**src/rtl/csr_access_ctrl_if.sv**
```systemverilog
// Request/response/register-file bundle for the CSR access controller.
// The slave modport is the controller; the master modport is its environment.
interface csr_access_ctrl_if #(
    parameter int ADDR_W = 12,
    parameter int DATA_W = 32
);
    logic              p_req_valid;
    logic              p_req_ready;
    logic [1:0]        p_req_op;
    logic [ADDR_W-1:0] p_req_addr;
    logic [DATA_W-1:0] p_req_wdata;

    logic              d_req_valid;
    logic              d_req_ready;
    logic [1:0]        d_req_op;
    logic [ADDR_W-1:0] d_req_addr;
    logic [DATA_W-1:0] d_req_wdata;

    logic              resp_valid;
    logic              resp_ready;
    logic              resp_id;
    logic [DATA_W-1:0] resp_rdata;
    logic              resp_err;

    logic [ADDR_W-1:0] csr_addr;
    logic [DATA_W-1:0] csr_din;
    logic              csr_wrt_en;
    logic [DATA_W-1:0] csr_dout;

    modport slave (
        input  p_req_valid, p_req_op, p_req_addr, p_req_wdata,
        output p_req_ready,
        input  d_req_valid, d_req_op, d_req_addr, d_req_wdata,
        output d_req_ready,
        output resp_valid, resp_id, resp_rdata, resp_err,
        input  resp_ready,
        output csr_addr, csr_din, csr_wrt_en,
        input  csr_dout
    );

    modport master (
        output p_req_valid, p_req_op, p_req_addr, p_req_wdata,
        input  p_req_ready,
        output d_req_valid, d_req_op, d_req_addr, d_req_wdata,
        input  d_req_ready,
        input  resp_valid, resp_id, resp_rdata, resp_err,
        output resp_ready,
        input  csr_addr, csr_din, csr_wrt_en,
        output csr_dout
    );
endinterface

```
**src/rtl/csr_access_ctrl.sv**
```systemverilog
// Arbitrates pipeline/debug CSR requests and performs read-modify-write
// accesses on an external register file, one access at a time.
module csr_access_ctrl #(
    parameter int ADDR_W = 12,
    parameter int DATA_W = 32
) (
    input  logic              clk,
    input  logic              reset,
    csr_access_ctrl_if.slave  bus,
    output logic              busy,
    output logic [7:0]        err_cnt
);
    typedef enum logic [1:0] {IDLE, EXEC, RESP} state_t;

    localparam logic [1:0] OP_RW = 2'b01;
    localparam logic [1:0] OP_RS = 2'b10;
    localparam logic [1:0] OP_RC = 2'b11;

    state_t            state_q;
    logic              last_dbg_q;
    logic [1:0]        op_q;
    logic [ADDR_W-1:0] addr_q;
    logic [DATA_W-1:0] wdata_q;
    logic              id_q;
    logic              illegal_q;
    logic              wrt_en_q;
    logic              resp_valid_q;
    logic              resp_id_q;
    logic [DATA_W-1:0] resp_rdata_q;
    logic              resp_err_q;
    logic [7:0]        err_cnt_q;

    logic              p_grant, d_grant, accept;
    logic [1:0]        sel_op;
    logic [ADDR_W-1:0] sel_addr;
    logic [DATA_W-1:0] sel_wdata;
    logic              sel_wen, sel_ro;

    function automatic logic [DATA_W-1:0] apply_op(input logic [1:0] op,
                                                   input logic [DATA_W-1:0] old,
                                                   input logic [DATA_W-1:0] wd);
        case (op)
            OP_RW:   return wd;
            OP_RS:   return old | wd;
            OP_RC:   return old & ~wd;
            default: return old;
        endcase
    endfunction

    function automatic logic [7:0] sat_inc(input logic [7:0] v);
        return (v == 8'hFF) ? v : v + 8'd1;
    endfunction

    // Debug wins a conflict only when the pipeline was granted last.
    always_comb begin
        p_grant   = reset && (state_q == IDLE) && bus.p_req_valid &&
                    (!bus.d_req_valid || last_dbg_q);
        d_grant   = reset && (state_q == IDLE) && bus.d_req_valid && !p_grant;
        accept    = p_grant || d_grant;
        sel_op    = d_grant ? bus.d_req_op    : bus.p_req_op;
        sel_addr  = d_grant ? bus.d_req_addr  : bus.p_req_addr;
        sel_wdata = d_grant ? bus.d_req_wdata : bus.p_req_wdata;
        sel_wen   = (sel_op == OP_RW) || (sel_op[1] && (sel_wdata != '0));
        sel_ro    = (sel_addr[11:10] == 2'b11);
    end

    always_ff @(posedge clk or negedge reset) begin
        if (!reset) begin
            state_q      <= IDLE;
            last_dbg_q   <= 1'b1;
            op_q         <= '0;
            addr_q       <= '0;
            wdata_q      <= '0;
            id_q         <= 1'b0;
            illegal_q    <= 1'b0;
            wrt_en_q     <= 1'b0;
            resp_valid_q <= 1'b0;
            resp_id_q    <= 1'b0;
            resp_rdata_q <= '0;
            resp_err_q   <= 1'b0;
            err_cnt_q    <= '0;
        end else begin
            case (state_q)
                IDLE: begin
                    if (accept) begin
                        state_q    <= EXEC;
                        last_dbg_q <= d_grant;
                        op_q       <= sel_op;
                        addr_q     <= sel_addr;
                        wdata_q    <= sel_wdata;
                        id_q       <= d_grant;
                        illegal_q  <= sel_wen && sel_ro;
                        wrt_en_q   <= sel_wen && !sel_ro;
                    end
                end
                // Read and write share this cycle, so rdata is the pre-write value.
                EXEC: begin
                    state_q      <= RESP;
                    wrt_en_q     <= 1'b0;
                    resp_valid_q <= 1'b1;
                    resp_id_q    <= id_q;
                    resp_rdata_q <= bus.csr_dout;
                    resp_err_q   <= illegal_q;
                    if (illegal_q) err_cnt_q <= sat_inc(err_cnt_q);
                end
                RESP: begin
                    if (bus.resp_ready) begin
                        resp_valid_q <= 1'b0;
                        state_q      <= IDLE;
                    end
                end
                default: state_q <= IDLE;
            endcase
        end
    end

    assign bus.p_req_ready = p_grant;
    assign bus.d_req_ready = d_grant;
    assign bus.resp_valid  = resp_valid_q;
    assign bus.resp_id     = resp_id_q;
    assign bus.resp_rdata  = resp_rdata_q;
    assign bus.resp_err    = resp_err_q;
    assign bus.csr_addr    = addr_q;
    assign bus.csr_wrt_en  = wrt_en_q;
    assign bus.csr_din     = (state_q == EXEC) ? apply_op(op_q, bus.csr_dout, wdata_q) : '0;
    assign busy            = (state_q != IDLE);
    assign err_cnt         = err_cnt_q;
endmodule

```
**src/flat_wrapper.sv**
```systemverilog
// flat-port wrapper written by rule: the top's interface ports become plain ports
module csr_access_ctrl_flat 
#(
    parameter int ADDR_W = 12,
    parameter int DATA_W = 32
)
  (clk, reset, busy, err_cnt, bus_p_req_valid, bus_p_req_op, bus_p_req_addr, bus_p_req_wdata, bus_p_req_ready, bus_d_req_valid, bus_d_req_op, bus_d_req_addr, bus_d_req_wdata, bus_d_req_ready, bus_resp_valid, bus_resp_id, bus_resp_rdata, bus_resp_err, bus_resp_ready, bus_csr_addr, bus_csr_din, bus_csr_wrt_en, bus_csr_dout);
  csr_access_ctrl_if #(.ADDR_W(ADDR_W), .DATA_W(DATA_W)) bus_i ();
  input  logic clk;
  input  logic reset;
  output logic busy;
  output logic [7:0] err_cnt;
  input wire logic [$bits(bus_i.p_req_valid)-1:0] bus_p_req_valid;
  input wire logic [$bits(bus_i.p_req_op)-1:0] bus_p_req_op;
  input wire logic [$bits(bus_i.p_req_addr)-1:0] bus_p_req_addr;
  input wire logic [$bits(bus_i.p_req_wdata)-1:0] bus_p_req_wdata;
  output wire logic [$bits(bus_i.p_req_ready)-1:0] bus_p_req_ready;
  input wire logic [$bits(bus_i.d_req_valid)-1:0] bus_d_req_valid;
  input wire logic [$bits(bus_i.d_req_op)-1:0] bus_d_req_op;
  input wire logic [$bits(bus_i.d_req_addr)-1:0] bus_d_req_addr;
  input wire logic [$bits(bus_i.d_req_wdata)-1:0] bus_d_req_wdata;
  output wire logic [$bits(bus_i.d_req_ready)-1:0] bus_d_req_ready;
  output wire logic [$bits(bus_i.resp_valid)-1:0] bus_resp_valid;
  output wire logic [$bits(bus_i.resp_id)-1:0] bus_resp_id;
  output wire logic [$bits(bus_i.resp_rdata)-1:0] bus_resp_rdata;
  output wire logic [$bits(bus_i.resp_err)-1:0] bus_resp_err;
  input wire logic [$bits(bus_i.resp_ready)-1:0] bus_resp_ready;
  output wire logic [$bits(bus_i.csr_addr)-1:0] bus_csr_addr;
  output wire logic [$bits(bus_i.csr_din)-1:0] bus_csr_din;
  output wire logic [$bits(bus_i.csr_wrt_en)-1:0] bus_csr_wrt_en;
  input wire logic [$bits(bus_i.csr_dout)-1:0] bus_csr_dout;
  assign bus_i.p_req_valid = bus_p_req_valid;
  assign bus_i.p_req_op = bus_p_req_op;
  assign bus_i.p_req_addr = bus_p_req_addr;
  assign bus_i.p_req_wdata = bus_p_req_wdata;
  assign bus_p_req_ready = bus_i.p_req_ready;
  assign bus_i.d_req_valid = bus_d_req_valid;
  assign bus_i.d_req_op = bus_d_req_op;
  assign bus_i.d_req_addr = bus_d_req_addr;
  assign bus_i.d_req_wdata = bus_d_req_wdata;
  assign bus_d_req_ready = bus_i.d_req_ready;
  assign bus_resp_valid = bus_i.resp_valid;
  assign bus_resp_id = bus_i.resp_id;
  assign bus_resp_rdata = bus_i.resp_rdata;
  assign bus_resp_err = bus_i.resp_err;
  assign bus_i.resp_ready = bus_resp_ready;
  assign bus_csr_addr = bus_i.csr_addr;
  assign bus_csr_din = bus_i.csr_din;
  assign bus_csr_wrt_en = bus_i.csr_wrt_en;
  assign bus_i.csr_dout = bus_csr_dout;
  csr_access_ctrl #(.ADDR_W(ADDR_W), .DATA_W(DATA_W)) u_core (.clk(clk), .reset(reset), .bus(bus_i), .busy(busy), .err_cnt(err_cnt));
endmodule
```
**config.mk**
```make
export PLATFORM = ihp-sg13g2
export DESIGN_NAME = csr_access_ctrl_flat
export DESIGN_NICKNAME = d
export VERILOG_FILES = /design/src/rtl/csr_access_ctrl_if.sv /design/src/rtl/csr_access_ctrl.sv /design/src/flat_wrapper.sv
export SDC_FILE = /design/constraint.sdc
export NUM_CORES = 1
export LEC_CHECK = 0
export ABC_AREA = 1
export BUFFER_PORTS_ARGS = -buffer_cell sg13g2_buf_4
export CORE_MARGIN = 30
export CORE_UTILIZATION = 25
export CTS_CLUSTER_SIZE = 8
export DETAILED_ROUTE_END_ITERATION = 10
export GPL_ROUTABILITY_DRIVEN = 0
export SYNTH_ARGS = -nofsm -noshare
export SYNTH_HDL_FRONTEND = slang
export SYNTH_SLANG_ARGS = --single-unit
```
**constraint.sdc**
```tcl
create_clock -name clk -period 1.6 [get_ports clk]
set_input_delay 0.32 -clock clk [delete_from_list [all_inputs] [get_ports clk]]
set_output_delay 0.32 -clock clk [all_outputs]
set_load 0.03 [all_outputs]
```
==> results of run 1 <==
-- worst max-delay path, cell delays in order, from the launching register on --
cell	delay [ps]
dfrbpq_2	200
xor2_1	170
buf_2	140
buf_8	90
nand2_1	60
a21oi_2	80
buf_4	130
-- flip-flops by register name, indices dropped and copies added (netlist names) --
name                   cells
u_core.bus.resp_err        1
u_core.state_q             2
u_core.err_cnt             8
u_core.bus.csr_addr       12
u_core.wdata_q            32
u_core.bus.resp_valid      1
u_core.id_q                1
u_core.op_q                2
u_core.bus.resp_rdata     32
u_core.last_dbg_q          1
u_core.bus.resp_id         1
u_core.bus.csr_wrt_en      1
u_core.illegal_q           1
-- cells by family after synthesis --
kind of cell              count (synthesis)  share of synthesized area [%]
muxes                                    25                           4.87
xor gates and xnor gates                  5                          0.779
buffers and inverters                   114                           8.31
DFF                                      95                           49.9
and+or+nand+nor                         251                           20.9
AOI/OAI and AO/OA                       153                           15.2
-- Yosys cell counts --
| master | count | share of area, % |
|---|---|---|
| nor2b_1 | 2 | 0.19 |
| o21ai_1 | 24 | 2.3 |
| buf_2 | 6 | 0.58 |
| a21o_1 | 2 | 0.27 |
| inv_2 | 1 | 0.078 |
| nand2_1 | 131 | 10 |
| buf_8 | 1 | 0.25 |
| nand3_1 | 21 | 2.0 |
| and3_1 | 1 | 0.14 |
| nor3_2 | 1 | 0.18 |
| xnor2_1 | 4 | 0.62 |
| nor2_1 | 72 | 5.6 |
| nand3b_1 | 7 | 0.95 |
| a21oi_1 | 115 | 11 |
| nand2b_1 | 15 | 1.5 |
| xor2_1 | 1 | 0.16 |
| buf_4 | 7 | 1.1 |
| nor3_1 | 1 | 0.097 |
| a22oi_1 | 11 | 1.3 |
| inv_1 | 72 | 4.2 |
| a21oi_2 | 1 | 0.16 |
| dfrbpq_1 | 95 | 50 |
| mux2_1 | 25 | 4.9 |
| buf_1 | 27 | 2.1 |
-- area by class of cell --
type / count / share of cell area, %
clock inverters: 1 / 0.0381
inverters: 73 / 2.83
multi-input cells: 434 / 27.9
clock buffers: 17 / 5.24
repair buffers: 350 / 31.4
flip-flops and latches: 95 / 32.6
-- through the flow --
stage / area [µm²] / TNS, ps / cells / hold WS (ps)
global route: 14300 / -9.68 / 970 / 165
global placement: 13200 / -2520 / 945 / 286
finish: 14300 / 0 / 970 / 190
CTS: 14100 / 0 / 966 / 156
detailed placement: 13200 / -3480 / 945 / 291
floorplan: 9320 / 0 / 643 / 271
-- power breakdown --
part / internal (mW) / switching (mW) / total (mW)
sequential: 4.64 / 0.489 / 5.13
combinational: 2.26 / 2.63 / 4.89
clock: 1.50 / 0.759 / 2.26
-- worst paths after layout --
| kind | to | depth (start not counted) |
|---|---|---|
| max | bus_csr_din[31] | 6 |
| min | u_core.bus.resp_valid$_DFFE_PN0P_ | 2 |
| max reg2reg | u_core.bus.csr_wrt_en$_DFFE_PN0P_ | 15 |
| min reg2reg | u_core.err_cnt[4]$_DFFE_PN0P_ | 1 |
| max in group asynchronous | u_core.bus.resp_rdata[12]$_DFFE_PN0P_ | 5 |
| min in group asynchronous | u_core.id_q$_DFFE_PN0P_ | 2 |
-- what timing repair did --
| item | in CTS | in global routing |
|---|---|---|
| setup buffers | 4 | 4 |
| resized for setup | 19 | 29 |
| pin swaps | 2 | 2 |
| cloned | 0 | 0 |
| endpoints found under the setup margin | 33 | 35 |
-- per-layer routing --
metal   track usage [%]  up-vias  part of all wire, %
Metal2             15.9     2385                   52
Metal1                -     2802                    -
Metal4            0.506        0                  3.7
Metal5                0        -                    0
Metal3             10.8       78                   45
==> qor.txt, run 1 <==
Clk slew on worst S/H paths -> 30 ps
TritonCTS sink count -> 95
Syn_area_per_cell -> 14.5 µm²
CTS tree -> built
# Taps -> 0
Drt initial violations -> 260
Initial antenna violation count -> 0
Die width -> 253 µm
Clock buffer depth -> 2
GRT Overall Usage -> 6.66%
Critical path type -> register to primary output
Via count -> 5,265
Status -> finished with violations
Die Ht -> 253 µm
Synth Instances -> 643
Hold_sp -> bus_resp_ready
Flops & latches, synth -> 95
Unique cell type count in the Yosys netlist -> 24
Synth Net Count -> 772
DR WL/cell -> 33.7 µm
Multi-input gate area -> 0.00398 mm²
Fraction of layout cells with a size suffix above 1 -> 31.0%
Final hold viol count -> 0
Core area -> 0.0371 mm²
# port buffers -> 219
Final core occ -> 38.5%
Maximum clock rate -> 669 MHz
Pwr/cell area -> 859 mW/mm²
Most common cell after layout, fill and taps aside -> buf_4
Area delta synth->final -> 53.3%
CP Capture Type -> primary output
Critical Path Start Type -> register
DRC viols -> 0
Core Rows -> 51
Vias in the first global route -> 5,660
First-pass GRT wire length -> 45,600 µm
Arrival time worst endpoint -> 1170 ps
Reg2Reg Launch Point -> u_core.last_dbg_q$_DFFE_PN1P_
Critical path peak fanout -> 8
Metal2 WL -> 16,900 µm
Post-Route WL -> 32,700 µm
Root buffer cell -> buf_8
CTS Buf Count -> 17
H-tree levels -> 4
Hold Buf Count CTS -> 0
Clock Latency Late Sink -> 300 ps
DP Wirelength -> 28,000 µm
Max-slew violation count -> 0
Setup Skew -> 3.08 ps
RSZ-0062 raised after global routing -> true
Failing checks -> max-fanout violations
Metal3 WL -> 14,600 µm
Grt ovf -> 0
Routed Antenna Nets -> 0
Final setup violation count -> 0
Final worst path period share -> 93.4%
Pin count of the biggest net entering global routing -> 17
Worst-Margin Slew -> 262 ps
Die ar. -> 0.0641 mm²
Worst VDD drop -> 9.83 mV
Most frequent cells in the layout -> buf_4 (222), nand2_1 (130), a21oi_1 (101)
Starting Density -> 25.1%
Filler cell count -> 2,390
Beginning of the critical path -> u_core.op_q[0]$_DFFE_PN0P_
Antenna Cells -> 0
IO Pins -> 220
P_leak -> 1530 nW
Final total power -> 12.3 mW
Max-fanout violation count -> 1
Max-cap viol count -> 0
Setup ws final -> 105 ps
Pre-CTS WS -> -147 ps
NumNets Final -> 1,100
Crit path time final -> 1490 ps
YS warnings -> 1
Internal reg-to-reg setup slack -> 160 ps
WL Metal4 -> 1210 µm
Worst min-delay path class -> primary input to register
Slew headroom -> 89.6%
TritonRoute pass-1 iters -> 4
Critical Path RT -> 1280 ps
Storage cell area -> 0.00466 mm²
Netlist Area Pre-Place -> 0.00932 mm²
Vias/cell -> 5.43
Post-synthesis sequential area ratio -> 49.9%
Note: power is estimated with default switching activity, not from simulation.
==> run 2: changes to the inputs <==
- PLACE_DENSITY: default -> 0.56
- RECOVER_POWER: default -> 50
==> qor.txt, run 2 (same netlist as run 1, synthesis figures left out) <==
Final core occ -> 38.1% (-0.39 points)
Die Ht -> 253 µm (unchanged)
Root buffer cell -> buf_8
Failing checks -> max-fanout violations
Net Sw Power -> 3.74 mW (-3.6%)
Grt ovf -> 0 (unchanged)
Worst-Margin Slew -> 241 ps (-21.1 ps)
Final setup violation count -> 0 (unchanged)
Final hold viol count -> 0 (unchanged)
# Taps -> 0 (unchanged)
Die ar. -> 0.0641 mm² (unchanged)
Clock buffer depth -> 2 (unchanged)
DRC viols -> 0 (unchanged)
Max-fanout violation count -> 1 (unchanged)
TritonRoute pass-1 iters -> 4 (unchanged)
NumNets Final -> 1,096 (-0.36%)
Vias/cell -> 5.36 (-1.3%)
Pwr/cell area -> 848 mW/mm² (-1.3%)
CP max stage cell -> dfrbpq_1
CP Buf/Inv Count -> 4 (+1)
Int Pwr -> 8.26 mW (-1.7%)
IO Pins -> 220 (unchanged)
H-tree levels -> 4 (unchanged)
Starting Density -> 25.1% (unchanged)
Max-slew violation count -> 0 (unchanged)
Most frequent cells in the layout -> buf_4 (219), nand2_1 (128), a21oi_1 (107)
Status -> finished with violations
Crit path time final -> 1500 ps (+4.17 ps)
CTS Buf Count -> 17 (unchanged)
Pre-CTS WS -> -196 ps (-49.2 ps)
P_leak -> 1540 nW (+0.51%)
Critical path peak fanout -> 8 (unchanged)
Setup Total Neg Slack -> 0 ps (unchanged)
Critical path type -> register to primary output
CTS tree -> built
Die width -> 253 µm (unchanged)
Setup ws final -> 101 ps (-4.17 ps)
Vias in the first global route -> 5,561 (-1.7%)
Maximum clock rate -> 667 MHz (-0.28%)
Clock share of power -> 18.6% (+0.2 points)
# port buffers -> 219 (unchanged)
Post-Layout Cell Count -> 966 (-0.41%)
Initial antenna violation count -> 0 (unchanged)
Post-Route WL -> 30,500 µm (-6.8%)
Critical Path RT -> 1280 ps (about the same)
GRT Overall Usage -> 6.23% (-0.43 points)
Fraction of layout cells with a size suffix above 1 -> 30.8% (-0.18 points)
Arrival time worst endpoint -> 1180 ps (about the same)
Drt initial violations -> 154 (-41%)
Placed cell count -> 944 (-0.11%)
Sw frac -> 31.1% (-0.44 points)
Clock Latency Late Sink -> 300 ps (about the same)
Power share of the sequential group -> 42.7% (+0.9 points)
CP top delay family -> buffers and inverters
Pin count of the biggest net entering global routing -> 17 (unchanged)
DR WL/cell -> 31.6 µm (-6.4%)
Routed Antenna Nets -> 0 (unchanged)
DP Wirelength -> 26,300 µm (-5.9%)
Max-cap viol count -> 0 (unchanged)
Worst min-delay path class -> primary input to register
Most common cell after layout, fill and taps aside -> buf_4
Setup Skew -> 3.94 ps (+0.858 ps)
Core area -> 0.0371 mm² (unchanged)
Area delta synth->final -> 51.7%
First-pass GRT wire length -> 43,400 µm (-4.8%)
CP Capture Type -> primary output
TritonCTS sink count -> 95 (unchanged)
Worst stage delay on the critical path -> 210 ps (about the same)
Worst VDD drop -> 13.6 mV (+38%)
Hold Buf Count CTS -> 0 (unchanged)
Combinational power share -> 38.7% (-1.1 points)
RSZ-0062 raised after global routing -> true
Core Rows -> 51 (unchanged)
Clk slew on worst S/H paths -> 30 ps (about the same)
Via count -> 5,173 (-1.7%)
Antenna Cells -> 0 (unchanged)
Final worst path period share -> 93.7% (+0.26 points)
Critical Path Start Type -> register
Hold slack -> 184 ps (-5.35 ps)
Critical-path cell list -> inv_1 -> nor2_2 -> inv_2 -> buf_1 -> a21oi_1 -> buf_4
Slew headroom -> 90.4% (+0.84 points)
[run 2: cell types whose count changed in the layout (fill, tap and decap cells not counted), moves of 3 or more]
cell and change:
a21oi_1 +6, buf_4 -3, buf_8 -3, buf_2 +5, a21oi_2 -6
[run 2: worst paths after layout]
path / slack (ps) / to / from / cells past startpoint
min: 180 / u_core.bus.resp_valid$_DFFE_PN0P_ / bus_resp_ready / 2
max reg2reg: 140 / u_core.bus.csr_wrt_en$_DFFE_PN0P_ / u_core.state_q[1]$_DFFE_PN0P_ / 13
min reg2reg: 300 / u_core.err_cnt[4]$_DFFE_PN0P_ / u_core.err_cnt[4]$_DFFE_PN0P_ / 1
max: 100 / bus_csr_din[13] / u_core.state_q[0]$_DFFE_PN0P_ / 6
max in group asynchronous: 270 / u_core.wdata_q[10]$_DFFE_PN0P_ / reset / 6
min in group asynchronous: 520 / u_core.bus.resp_rdata[23]$_DFFE_PN0P_ / reset / 3
[run 2: cell type report]
| class | count | area [µm²] |
|---|---|---|
| repair buffers | 346 | 4360 |
| multi-input cells | 434 | 3960 |
| fillers | 2385 | 23000 |
| flip-flops and latches | 95 | 4660 |
| clock inverters | 1 | 5.44 |
| inverters | 73 | 405 |
| clock buffers | 17 | 749 |
[run 2: timing repair]
item                       4_1_cts  5_1_grt
pin swaps                        3        5
setup buffers                    4        0
resized for setup                8       40
setup endpoints to repair       31       36
[run 2: per-stage QoR]
stage / cell area, µm² / power, mW
floorplan: 9320 / 7.40
global placement: 13200 / 9.59
detailed placement: 13200 / 9.63
CTS: 14000 / 12.0
global route: 14100 / 12.7
finish: 14100 / 12.0
[run 2: routing by layer]
metal,vias up,wire (µm),track usage (%),share of wire [%]
Metal2,2326,16100,14.8,53
Metal5,-,0,0,0
Metal4,0,325,0,1.1
Metal1,2785,-,-,-
Metal3,62,14100,10.6,46
[run 2: power by group through the flow]
stage               Combinational [mW]  Sequential (mW)  Clock, mW
finish                            4.65             5.12       2.23
global route                      5.07             5.22       2.37
CTS                               4.55             5.13       2.29
detailed placement                4.48             5.15          0
global placement                  4.44             5.15          0
floorplan                         1.88             5.51          0
==> run 3: changes to the inputs <==
- ABC_AREA: 1 -> default
- PLACE_DENSITY: 0.56 -> 0.55
==> qor.txt, run 3 <==
R2R cell count -> 8 (-5)
Power share of the sequential group -> 43.4% (+0.7 points)
Fraction of layout cells with a size suffix above 1 -> 27.6% (-3.2 points)
Routed Antenna Nets -> 0 (unchanged)
Critical path type -> register to primary output
Core Rows -> 51 (unchanged)
Critical path peak fanout -> 8 (unchanged)
Core area -> 0.0377 mm² (+1.5%)
Int Pwr -> 8.28 mW (+0.22%)
Pin count of the biggest net entering global routing -> 17 (unchanged)
Vias/cell -> 5.87 (+9.7%)
Max-cap viol count -> 0 (unchanged)
Net Sw Power -> 3.64 mW (-2.7%)
Clk slew on worst S/H paths -> 30 ps (about the same)
Worst-Margin Slew -> 258 ps (+17.5 ps)
Hold Buf Count CTS -> 0 (unchanged)
Area delta synth->final -> 41.5%
Vias in the first global route -> 5,343 (-3.9%)
Worst hold stages -> 3 (+1)
Syn_area_per_cell -> 17.1 µm² (+18%)
Status -> finished with violations
Sw frac -> 30.5% (-0.63 points)
Antenna Cells -> 0 (unchanged)
Clock buffer depth -> 2 (unchanged)
Via count -> 4,992 (-3.5%)
Die width -> 256 µm (+1.2%)
Grt ovf -> 0 (unchanged)
TritonRoute pass-1 iters -> 4 (unchanged)
Clock Latency Late Sink -> 300 ps (about the same)
RSZ-0062 raised after global routing -> false
Crit path time final -> 1510 ps (+14.5 ps)
Post-synthesis sequential area ratio -> 48.4% (-1.5 points)
Synth Net Count -> 692 (-10%)
Metal3 WL -> 14,200 µm (+0.73%)
Worst VDD drop -> 17.8 mV (+31%)
Final worst path period share -> 94.6% (+0.90 points)
Final total power -> 11.9 mW (-0.68%)
GRT Overall Usage -> 6.08% (-0.15 points)
Pwr/cell area -> 876 mW/mm² (+3.3%)
Combinational power share -> 37.7% (-1.0 points)
Setup Skew -> 4.92 ps (+0.982 ps)
Pre-CTS WS -> 142 ps (+338 ps)
Cell Area, Placed -> 0.0130 mm² (-0.90%)
Root buffer cell -> buf_8
DP Wirelength -> 26,000 µm (-1.1%)
Synth top cells by count -> dfrbpq_1 (95), nand2_1 (75), a21oi_1 (72)
Filler cell count -> 2,451 (+2.8%)
YS warnings -> 1 (unchanged)
Arrival time worst endpoint -> 1190 ps (about the same)
Starting Density -> 25.5% (+0.40 points)
Worst R2R End -> u_core.wdata_q[18]$_DFFE_PN0P_
Die Ht -> 256 µm (+1.2%)
CTS tree -> built
Unique cell type count in the Yosys netlist -> 30 (+25%)
H-tree levels -> 4 (unchanged)
Final hold viol count -> 0 (unchanged)
Hold_sp -> bus_d_req_wdata[16]
Synth Instances -> 563 (-12%)
# Taps -> 0 (unchanged)
P_leak -> 1600 nW (+3.6%)
IO Pins -> 220 (unchanged)
Post-Route WL -> 30,500 µm (about the same)
Final core occ -> 36.1% (-2.0 points)
TritonCTS sink count -> 95 (unchanged)
Setup ws final -> 86.8 ps (-14.5 ps)
Final setup violation count -> 0 (unchanged)
Final Instance Area -> 0.0136 mm² (-3.8%)
Maximum clock rate -> 661 MHz (-0.96%)
Slew headroom -> 89.7% (-0.70 points)
DRC viols -> 0 (unchanged)
# port buffers -> 219 (unchanged)
Initial antenna violation count -> 0 (unchanged)
Most common cell in the synthesized netlist -> dfrbpq_1
End of the worst hold path -> u_core.wdata_q[16]$_DFFE_PN0P_
Drt initial violations -> 239 (+55%)
Worst min-delay path class -> primary input to register
Max-fanout violation count -> 1 (unchanged)
CTS Buf Count -> 17 (unchanged)
Most common cell after layout, fill and taps aside -> buf_4
Internal reg-to-reg setup slack -> 250 ps (+110 ps)
Top FF cell, synth -> dfrbpq_1
WL Metal4 -> 455 µm (+40%)
Netlist Area Pre-Place -> 0.00961 mm² (+3.1%)
CP Capture Type -> primary output
Area fraction of the dominant cell type after synthesis -> 48.4% (-1.5 points)
DR WL/cell -> 35.9 µm (+14%)
Max-slew violation count -> 0 (unchanged)
Metal2 WL -> 15,800 µm (-1.5%)
Synth area leaders -> dfrbpq_1 (48%), mux2_1 (12%), a21oi_1 (6.8%), nand2_1 (5.7%), a22oi_1 (5.0%)
Flops & latches, synth -> 95 (unchanged)
NumNets Final -> 980 (-11%)
Setup Total Neg Slack -> 0 ps (unchanged)
Critical Path RT -> 1280 ps (about the same)
Die ar. -> 0.0656 mm² (+2.4%)
Failing checks -> max-fanout violations
Most frequent cells in the layout -> buf_4 (184), buf_1 (105), dfrbpq_1 (93)
Reg2Reg Launch Point -> u_core.state_q[1]$_DFFE_PN0P_
Clock share of power -> 18.9% (+0.3 points)
Highest Signal Layer -> Metal4
First-pass GRT wire length -> 42,600 µm (-1.8%)
Critical Path Start Type -> register
Yosys top cell by area -> dfrbpq_1
## run 3: cell types whose count changed after synthesis, moves of 7 or more
cell and change:
nor4_1 +12, nand2_1 -56, a21oi_1 -43, nor2b_1 +34, a22oi_1 +33, o21ai_1 +25, nand3_1 -13, mux2_1 +40
buf_2 +8, nand3b_1 -7, nor2_1 -61, buf_1 -12, inv_1 -54, nand2b_1 -12
## run 3: worst max path at each step
stage,depth (start not counted),startpoint,slack (ps),end
finish,7,u_core.op_q[0]$_DFFE_PN0P_,90,bus_csr_din[24]
global route,6,u_core.state_q[1]$_DFFE_PN0P_,0.2,bus_csr_din[16]
CTS,6,u_core.state_q[0]$_DFFE_PN0P_,6,bus_csr_din[19]
detailed placement,7,bus_p_req_valid,140,u_core.bus.csr_wrt_en$_DFFE_PN0P_
global placement,9,bus_d_req_valid,190,u_core.wdata_q[10]$_DFFE_PN0P_
floorplan,5,u_core.state_q[1]$_DFFE_PN0P_,400,bus_csr_din[22]
## run 3: per-stage QoR
stage,hold slack [ps],instances
floorplan,273,563
global placement,279,829
detailed placement,290,829
CTS,156,850
global route,154,850
finish,178,850
## run 3: cell type report
| cell class | count | area [µm²] | area share (%) |
|---|---|---|---|
| Sequential cell | 95 | 4660 | 34.2 |
| Multi-Input combinational cell | 407 | 4350 | 32.0 |
| Timing Repair Buffer | 312 | 3740 | 27.5 |
| Clock buffer | 17 | 749 | 5.51 |
| Inverter | 18 | 99.8 | 0.734 |
| Clock inverter | 1 | 5.44 | 0.0400 |
## run 3: repair_timing
item | CTS | global route
gates resized for setup | 11 | 17
setup buffers | 3 | 0
setup endpoints to repair | 29 | 28
## run 3: worst max-delay path, cell delays in order (launching register included)
cell      delay (ps)
dfrbpq_1         180
inv_2             50
buf_2            130
buf_2            140
buf_1            100
a22oi_1           80
a21oi_1          100
buf_4            130
## run 3: cell families (layout without fill, tap and decap cells)
group | Yosys count | in the layout | synth area share [%]
AOI/OAI and AO/OA | 169 | 169 | 16.9
buffers and inverters | 61 | 348 | 6.57
xor gates and xnor gates | 6 | 6 | 0.907
muxes | 65 | 65 | 12.3
DFF | 95 | 95 | 48.4
and+or+nand+nor | 167 | 167 | 14.9
## run 3: power groups by stage
stage,Clock [mW],Sequential [mW],Combinational [mW]
after CTS,2.31,5.22,4.86
final,2.25,5.17,4.49
after global placement,0,5.23,4.78
after floorplan,0,5.65,2.30
after global routing,2.40,5.28,4.88
after detailed placement,0,5.24,4.79
## run 3: metal layers
| metal | vias to the layer above | track usage (%) |
|---|---|---|
| Metal1 | 2652 | - |
| Metal2 | 2286 | 14.2 |
| Metal3 | 54 | 10.3 |
| Metal4 | 0 | 0.171 |
| Metal5 | - | 0 |
